File: config.mk
export PLATFORM = ihp-sg13g2
export DESIGN_NAME = ntt_delay_line
export DESIGN_NICKNAME = d
export VERILOG_FILES = /design/src/rtl/ntt_pkg.sv /design/src/rtl/ntt_delay_mem.sv /design/src/rtl/ntt_delay_line.sv
export SDC_FILE = /design/constraint.sdc
export NUM_CORES = 1
export LEC_CHECK = 0
export BUFFER_PORTS_ARGS = -buffer_cell sg13g2_buf_4
export CAP_MARGIN = 5
export CORE_UTILIZATION = 35
export CTS_CLUSTER_SIZE = 6
export DETAILED_ROUTE_END_ITERATION = 12
export MAX_ROUTING_LAYER = Metal4
export SLEW_MARGIN = 20
export SYNTH_ARGS = -nofsm -noshare
export SYNTH_HDL_FRONTEND = slang
export SYNTH_SLANG_ARGS = --single-unit
export TNS_END_PERCENT = 5
File: constraint.sdc
create_clock -name clk -period 4.9 [get_ports clk]
set_clock_uncertainty 0.1 [all_clocks]
set_input_delay 0.49 -clock clk [delete_from_list [all_inputs] [get_ports clk]]
set_output_delay 0.49 -clock clk [all_outputs]
set_load 0.03 [all_outputs]
File: src/rtl/ntt_pkg.sv
// Shared types and helpers for the NTT datapath delay line.
package ntt_pkg;

   // Occupancy-derived control state of the delay line.
   typedef enum logic {
      IDLE = 1'b0,
      RUN  = 1'b1
   } delay_state_t;

   // A depth is usable when it selects at least one and at most max_d stages.
   function automatic logic is_legal_depth(input int d, input int max_d);
      return (d >= 1) && (d <= max_d);
   endfunction

endpackage

File: src/rtl/ntt_delay_mem.sv
// Circular storage for the delay line: one write port, one asynchronous
// read port, per-entry valid bits and a single-cycle clear of all valid bits.
// Data bits are deliberately left unreset so the array maps to distributed RAM.
module ntt_delay_mem
   import ntt_pkg::*;
#(
   parameter int WIDTH = 32,
   parameter int DEPTH = 16,
   parameter int AW    = $clog2(DEPTH)
) (
   input  logic             clk,
   input  logic             reset,
   input  logic             we,
   input  logic [AW-1:0]    waddr,
   input  logic [WIDTH-1:0] wdata,
   input  logic             wvalid,
   input  logic             clear_all,
   input  logic [AW-1:0]    raddr,
   output logic             rvalid,
   output logic [WIDTH-1:0] rdata
);

   logic [WIDTH-1:0] mem_array [DEPTH];
   logic [DEPTH-1:0] valid_reg;
   logic [DEPTH-1:0] valid_next;

   // Data array write; contents are qualified by the valid bits on read.
   always_ff @(posedge clk) begin
      if (we) begin
         mem_array[waddr] <= wdata;
      end
   end

   // Valid bits: a clear wipes everything first, then a same-cycle write lands.
   always_comb begin
      valid_next = valid_reg;
      if (clear_all) begin
         valid_next = '0;
      end
      if (we) begin
         valid_next[waddr] = wvalid;
      end
   end

   // Valid-bit register; these must reset so stale data never looks live.
   always_ff @(posedge clk or posedge reset) begin
      if (reset) begin
         valid_reg <= '0;
      end else begin
         valid_reg <= valid_next;
      end
   end

   assign rvalid = valid_reg[raddr];
   assign rdata  = mem_array[raddr];

endmodule

File: src/rtl/ntt_delay_line.sv
// Stallable, runtime-depth delay line carrying CH lanes plus a valid bit.
// With en held high and depth D it behaves like a D-stage register chain.
module ntt_delay_line
   import ntt_pkg::*;
#(
   parameter int DATA      = 32,
   parameter int CH        = 1,
   parameter int MAX_DEPTH = 16,
   parameter int DW        = $clog2(MAX_DEPTH + 1)
) (
   input  logic               clk,
   input  logic               reset,
   input  logic               en,
   input  logic               in_valid,
   input  logic [CH*DATA-1:0] in_data,
   output logic               out_valid,
   output logic [CH*DATA-1:0] out_data,
   input  logic               flush,
   input  logic               cfg_valid,
   input  logic [DW-1:0]      cfg_depth,
   output logic               cfg_ready,
   output logic               cfg_err,
   output logic [DW-1:0]      depth,
   output logic [DW-1:0]      occupancy
);

   localparam int AW = $clog2(MAX_DEPTH);
   localparam int W  = CH * DATA;
   localparam int SW = DW + 1;

   delay_state_t  state_reg, state_next;
   logic [AW-1:0] wptr_reg, wptr_next;
   logic [DW-1:0] depth_reg, depth_next;
   logic [DW-1:0] occ_reg, occ_next;
   logic [DW-1:0] occ_base;
   logic          cfg_err_reg, cfg_err_next;
   logic          cfg_accept;
   logic          mem_clear;
   logic          advance;
   logic [SW-1:0] rd_sum;
   logic [AW-1:0] rd_addr;
   logic          rd_valid;
   logic [W-1:0]  rd_data;

   assign advance = en && !flush;

   ntt_delay_mem #(
      .WIDTH (W),
      .DEPTH (MAX_DEPTH),
      .AW    (AW)
   ) u_mem (
      .clk       (clk),
      .reset     (reset),
      .we        (advance),
      .waddr     (wptr_reg),
      .wdata     (in_data),
      .wvalid    (in_valid),
      .clear_all (mem_clear),
      .raddr     (rd_addr),
      .rvalid    (rd_valid),
      .rdata     (rd_data)
   );

   // Output entry is (wptr - D) mod MAX_DEPTH, computed without negatives.
   always_comb begin
      rd_sum = SW'(wptr_reg) + SW'(MAX_DEPTH) - SW'(depth_reg);
      if (rd_sum >= SW'(MAX_DEPTH)) begin
         rd_sum = rd_sum - SW'(MAX_DEPTH);
      end
      rd_addr = AW'(rd_sum);
   end

   // Next-state logic: cfg handshake, flush, advance and occupancy tracking.
   always_comb begin
      state_next   = state_reg;
      wptr_next    = wptr_reg;
      depth_next   = depth_reg;
      occ_next     = occ_reg;
      cfg_err_next = 1'b0;
      mem_clear    = 1'b0;
      cfg_accept   = cfg_valid && (state_reg == IDLE);
      occ_base     = cfg_accept ? '0 : occ_reg;

      // Depth changes are only taken while empty; the clear drops stale entries.
      if (cfg_accept) begin
         mem_clear = 1'b1;
         if (is_legal_depth(int'(cfg_depth), MAX_DEPTH)) begin
            depth_next = cfg_depth;
         end else begin
            cfg_err_next = 1'b1;
         end
      end

      if (flush) begin
         mem_clear  = 1'b1;
         occ_next   = '0;
         state_next = IDLE;
      end else if (en) begin
         wptr_next  = (wptr_reg == AW'(MAX_DEPTH - 1)) ? '0 : wptr_reg + AW'(1);
         occ_next   = occ_base + DW'(in_valid) - DW'(rd_valid && !cfg_accept);
         state_next = (occ_next != '0) ? RUN : IDLE;
      end
   end

   // State registers with asynchronous reset to the empty, full-depth line.
   always_ff @(posedge clk or posedge reset) begin
      if (reset) begin
         state_reg   <= IDLE;
         wptr_reg    <= '0;
         depth_reg   <= DW'(MAX_DEPTH);
         occ_reg     <= '0;
         cfg_err_reg <= 1'b0;
      end else begin
         state_reg   <= state_next;
         wptr_reg    <= wptr_next;
         depth_reg   <= depth_next;
         occ_reg     <= occ_next;
         cfg_err_reg <= cfg_err_next;
      end
   end

   assign out_valid = rd_valid;
   assign out_data  = rd_valid ? rd_data : '0;
   assign cfg_ready = cfg_accept;
   assign cfg_err   = cfg_err_reg;
   assign depth     = depth_reg;
   assign occupancy = occ_reg;

endmodule

# Yosys cells after proc, flatten, opt, wreduce, memory -nomap -nowiden
# Memory sizes are Yosys's and may differ from the RTL's.
# Cells that the tools add are included.
[word_totals]
regBits = 32
ram_bits = 512
in_bits = 43
output_inout_bits = 45
wordCells = 55
n_memories = 1
[op_classes]
addsub = 6
n_lt_le_gt_ge = 6
n_eq_ne = 1
n_mux = 22
bitwise_logic = 2
n_reduce_logical = 11
[memory_table]
columns = ["name", "words", "word_bits", "rd", "rd_clocked_by_memory_dff", "wr", "line", "source"]
rows = [
  ["u_mem.mem_array", 16, 32, 1, 0, 1, "ntt_delay_mem.sv:23", "logic [WIDTH-1:0] mem_array [DEPTH];"],
]
[op_table]
columns = ["operator", "n"]
rows = [
  ["$mux W16", 2],
  ["$mux W32", 1],
  ["$bwmux W16", 1],
  ["$mux W5", 3],
  ["$mux W1", 11],
  ["$lt A4 B5 Y1 const B", 2],
  ["$mux W4", 2],
  ["$add A4 B5 Y6 const B", 1],
  ["$ge A6 B5 Y1 const B", 1],
  ["$sub A6 B5 Y6", 1],
  ["$add A5 B1 Y5", 1],
  ["$ge A5 B1 Y1 const B", 1],
  ["$le A5 B5 Y1 const B", 1],
  ["$logic_and A1 B1 Y1", 5],
  ["$reduce_bool A5 Y1", 1],
  ["$sub A5 B1 Y5", 1],
  ["$add A4 B1 Y4 const B", 1],
  ["$bmux W1 S4", 1],
  ["$demux W1 S4", 1],
  ["$eq A4 B4 Y1 const B", 1],
  ["$ge A4 B1 Y1 const B", 1],
  ["$reduce_and A2 Y1", 2],
  ["$sub A4 B1 Y4 const B", 1],
  ["$logic_not A1 Y1", 2],
  ["2 further kinds", 3],
]

# Depth between registers and ports, before layout
[depth]
ltp_word = 12
mapped_depth = 16
ltp_nobuf = 10

# Modules after synthesis
# From an unflattened synthesis, not the netlist that was laid out.
[unflattened]
hier_cells = 1672
hier_area_um2 = 47425.8
[by_module_without_submodules]
columns = ["mod", "n_inst", "cells_each", "area_per_inst_um2", "seq_area_each_um2"]
rows = [
  ["ntt_delay_mem", 1, 1517, 45196.0, 25866.1],
  ["ntt_delay_line", 1, 155, 2229.7, 783.8],
]

# Worst setup path before layout
# OpenSTA, ideal clock, no wires.
[synth_timing]
path_type = "reg2out"
startpoint = "reg depth_reg[0] (netlist: depth[0])"
endpoint = "out out_data[11]"
arrival_ns = 1.763
required_time_ns = 4.310
slack_ns = 2.547
path_stages_with_launch = 11
path_buffers = 5
path_cell_list = "dfrbpq_1 -> buf_16 -> nor2b_2 -> buf_8 -> or2_1 -> buf_1 -> buf_4 -> buf_2 -> mux4_1 -> mux4_1 -> and2_1"
[synth_between]
elab_chain_len = 6
elab_cells_between_ends = 8
classes_between = "add/sub: 2; order compare: 1; mux: 4; memory: 1"
[synth_lines]
columns = ["item", "line", "source"]
rows = [
  ["start, declared", "ntt_delay_line.sv:33", "logic [DW-1:0] depth_reg, depth_next;"],
  ["start signal, assigned", "ntt_delay_line.sv:110", "depth_reg <= DW'(MAX_DEPTH);"],
  ["start signal, assigned", "ntt_delay_line.sv:116", "depth_reg <= depth_next;"],
  ["$sub A6 B5 Y6 *", "ntt_delay_line.sv:66", "rd_sum = SW'(wptr_reg) + SW'(MAX_DEPTH) - SW'(depth_reg);"],
  ["$ge A6 B5 Y1 / $sub A4 B1 Y4 (equally long branches)", "ntt_delay_line.sv:67, ntt_delay_line.sv:68", ""],
  ["$mux W4 *", "ntt_delay_line.sv:67", "if (rd_sum >= SW'(MAX_DEPTH)) begin"],
  ["$bmux W1 S4", "ntt_delay_mem.sv:54", "assign rvalid = valid_reg[raddr];"],
  ["$mux W1 (not written as such)", "ntt_delay_mem.sv:54", ""],
  ["$mux W32 *", "ntt_delay_line.sv:123", "assign out_data = rd_valid ? rd_data : '0;"],
  ["end, declared", "ntt_delay_line.sv:17", "output logic [CH*DATA-1:0] out_data,"],
]
# Every way passes the cells marked *; elsewhere a longest branch is shown, timed or not. The select of a mux whose other input is x is not followed.

# Worst setup path after layout
[layout_timing]
startpoint = "reg wptr_reg[1]"
endpoint = "out out_data[1]"
[layout_between]
elab_chain_len = 7
elab_cells_between_ends = 9
classes_between = "add/sub: 3; order compare: 1; mux: 4; memory: 1"
[layout_lines]
columns = ["item", "line", "source"]
rows = [
  ["start, declared", "ntt_delay_line.sv:32", "logic [AW-1:0] wptr_reg, wptr_next;"],
  ["start signal, assigned", "ntt_delay_line.sv:115", "wptr_reg <= wptr_next;"],
  ["$add A4 B5 Y6 *", "ntt_delay_line.sv:66", ""],
  ["$sub A6 B5 Y6 *", "ntt_delay_line.sv:66", ""],
  ["$ge A6 B5 Y1 / $sub A4 B1 Y4 (equally long branches)", "ntt_delay_line.sv:67, ntt_delay_line.sv:68", ""],
  ["$mux W4 *", "ntt_delay_line.sv:67", ""],
  ["$bmux W1 S4", "ntt_delay_mem.sv:54", ""],
  ["$mux W1 (not written as such)", "ntt_delay_mem.sv:54", ""],
  ["$mux W32 *", "ntt_delay_line.sv:123", ""],
]
# Marks and branches as above.

==> results.json <==
{
  "status": "finished with violations",
  "violations": "max-fanout violations",
  "taps": 0,
  "antennaDiodeCount": 0,
  "ant_nets": 0,
  "yosysUniqueCellTypes": 38,
  "synthesis.area_um2": 46400,
  "dr.pass1.iters": 4,
  "cp_max_fo": 8,
  "grtUsageTotal_pct": 10.0,
  "p_clk_share_pct": 22.2,
  "yosys.area.top_type": "dfrbpq_1",
  "cts_buffers": 108,
  "drc": 0,
  "portBuffers": 87,
  "highest_layer": "Metal4",
  "relSlewSlack_pct": 42.6,
  "largest_reg_flops": 512,
  "period_share_pct": 75.0,
  "rows": 95,
  "die_w_um": 399,
  "ys.flop_type": "dfrbpq_1",
  "final_cells": 2401,
  "die_y_um": 399,
  "drive_above_1_share_pct": 9.29,
  "grt_overflow": 0,
  "fmax_mhz": 272,
  "wl_metal4_um": 905,
  "worst_slew_pin_slew_ns": 1.44,
  "grt_max_degree": 17,
  "layout_commonest_cell": "dfrbpq_1",
  "io_pins": 88,
  "internal_power_mw": 16.5,
  "switching_share_pct": 23.9,
  "drv_fanout": 1,
  "final-hold-violation-count": 0,
  "place_hpwl_mm": 64.5,
  "rsz0062_at_grt": "no",
  "gp_congestion": 0.598,
  "cts_buffer_depth": 3,
  "cts.sinks": 544,
  "cts_tree": "built",
  "layout_min_cycle_time_ns": 3.68,
  "wl_metal3_mm": 42.2,
  "crit_path_start_kind": "register",
  "setup_violations": 0,
  "areaGrowthSynthToFinish_pct": 21.4,
  "slew_viol_final": 0,
  "postCtsSetupBuffers": 0,
  "power_density_nw_per_um2": 386,
  "antenna_found_initial": 0,
  "grt_pass1_wl_mm": 132,
  "holdBufCountCts": 0,
  "fin_nets": 2440,
  "vdd_drop_max_uv": 8900,
  "dp_cells": 2287,
  "seq_area_frac_synth_pct": 57.5,
  "p_comb_share_pct": 34.4,
  "ys_top_cells_by_area": "dfrbpq_1, mux2_1, mux4_1, buf_1, buf_2",
  "routed_wl_mm": 89.2,
  "hold_ws_ns": 0.181,
  "maxCapViolCount": 0,
  "cts.htree.levels": 4,
  "via_per_inst": 6.15,
  "hp-class": "register to register",
  "drtIter0Drc": 629,
  "wl_per_cell_um": 37.1,
  "floorplan.die_area_um2": 159000,
  "via_count": 14800,
  "setup_tns_ns": 0,
  "start_util_pct": 35.5,
  "core_um2": 130000,
  "clk_pin_slew_ns": 0.02,
  "synthCells": 1666,
  "netlist.area_leader.share_pct": 57.5,
  "leakage_nw": 5050,
  "cp-end-kind": "primary output",
  "synth_seq_cells": 544,
  "seqPwrFrac_pct": 43.3,
  "wl_metal2_mm": 46.1,
  "syn_area_per_cell_um2": 27.8,
  "final_cell_mix": "dfrbpq_1, mux2_1, tiehi",
  "arrival_ns": 3.09,
  "yosys_warnings": 1,
  "clk_latency_ns": 0.34,
  "crit_type": "register to primary output",
  "grt_pass1_vias": 16700,
  "postCtsResizedCells": 0,
  "required_ns": 4.31,
  "cts_root_buf": "buf_16",
  "p_sw_mw": 5.20
}
worst max-delay path, cell delays in order, from the launching register on:
cell and delay (ns):
dfrbpq_1 0.23, buf_1 0.16, nand2b_1 0.09, a21oi_2 0.11, xnor2_1 0.49, buf_1 0.45, and3_1 0.27, nor3_2 0.08
nor2_2 0.22, inv_8 0.09, buf_1 0.18, buf_1 0.18, and2_1 0.11, buf_4 0.09
power groups by stage:
stage	sequential (mW)	combinational (mW)	clock (mW)
finish	9.41	7.48	4.83
global route	9.56	8.00	5.04
CTS	9.42	7.59	4.86
detailed placement	9.47	7.54	0
global placement	9.41	7.48	0
floorplan	9.18	5.97	0
cell families (layout without fill, tap and decap cells):
family                    Yosys count  after routing  synth area share (%)
xor gates and xnor gates           10             10                 0.313
other                               1            512                0.0157
DFF                               544            544                  57.5
buffers and inverters             214            438                  4.07
and+or+nand+nor                   167            167                  3.25
AOI/OAI and AO/OA                  38             38                 0.822
muxes                             692            692                  34.1
area by class of cell:
class	count	area, µm²
Clock inverter	1	7.26
Timing Repair Buffer	308	2880
Sequential cell	544	26600
Multi-Input combinational cell	907	17800
Inverter	16	99.8
Tie cell	512	3720
Clock buffer	113	5130
Fill cell	7304	74200
worst paths after layout:
kind / startpoint / to / slack, ns / cells past startpoint
min reg2reg: depth[4]$_DFFE_PP1P_ / depth[4]$_DFFE_PP1P_ / 0.18 / 2
min: depth[4]$_DFFE_PP1P_ / depth[4]$_DFFE_PP1P_ / 0.18 / 2
max in group asynchronous: reset / state_reg$_DFFE_PP0P_ / 3.70 / 4
min in group asynchronous: reset / u_mem.valid_reg[8]$_DFF_PP0_ / 0.47 / 2
max reg2reg: wptr_reg[1]$_DFFE_PP0P_ / occupancy[1]$_DFFE_PP0P_ / 1.80 / 13
max: wptr_reg[1]$_DFFE_PP0P_ / out_data[1] / 1.22 / 13
per-layer routing:
metal / vias up / track usage (%)
Metal2: 6988 / 16.7
Metal1: 7649 / -
Metal5: - / -
Metal3: 136 / 12.6
Metal4: 0 / 0.0947
cell usage after synthesis, types with 11 or more instances:
master	n
nand2_1	43
buf_1	108
nand2b_1	11
mux4_1	162
o21ai_1	26
dfrbpq_1	544
inv_1	15
and2_1	34
buf_2	77
mux2_1	530
nor3_1	11
nor2_1	29
metrics by stage:
step / worst slack, ns / util, % / cell area [µm²] / total power [mW]
floorplan: 2.55 / - / 50100 / 15.2
global placement: 1.58 / 39.2 / 51200 / 16.9
detailed placement: 1.52 / 39.2 / 51200 / 17.0
CTS: 1.12 / 43.1 / 56300 / 21.9
global route: 0.920 / 43.1 / 56300 / 22.6
finish: 1.22 / 43.1 / 56300 / 21.7
Note: power is estimated with default switching activity, not from simulation.
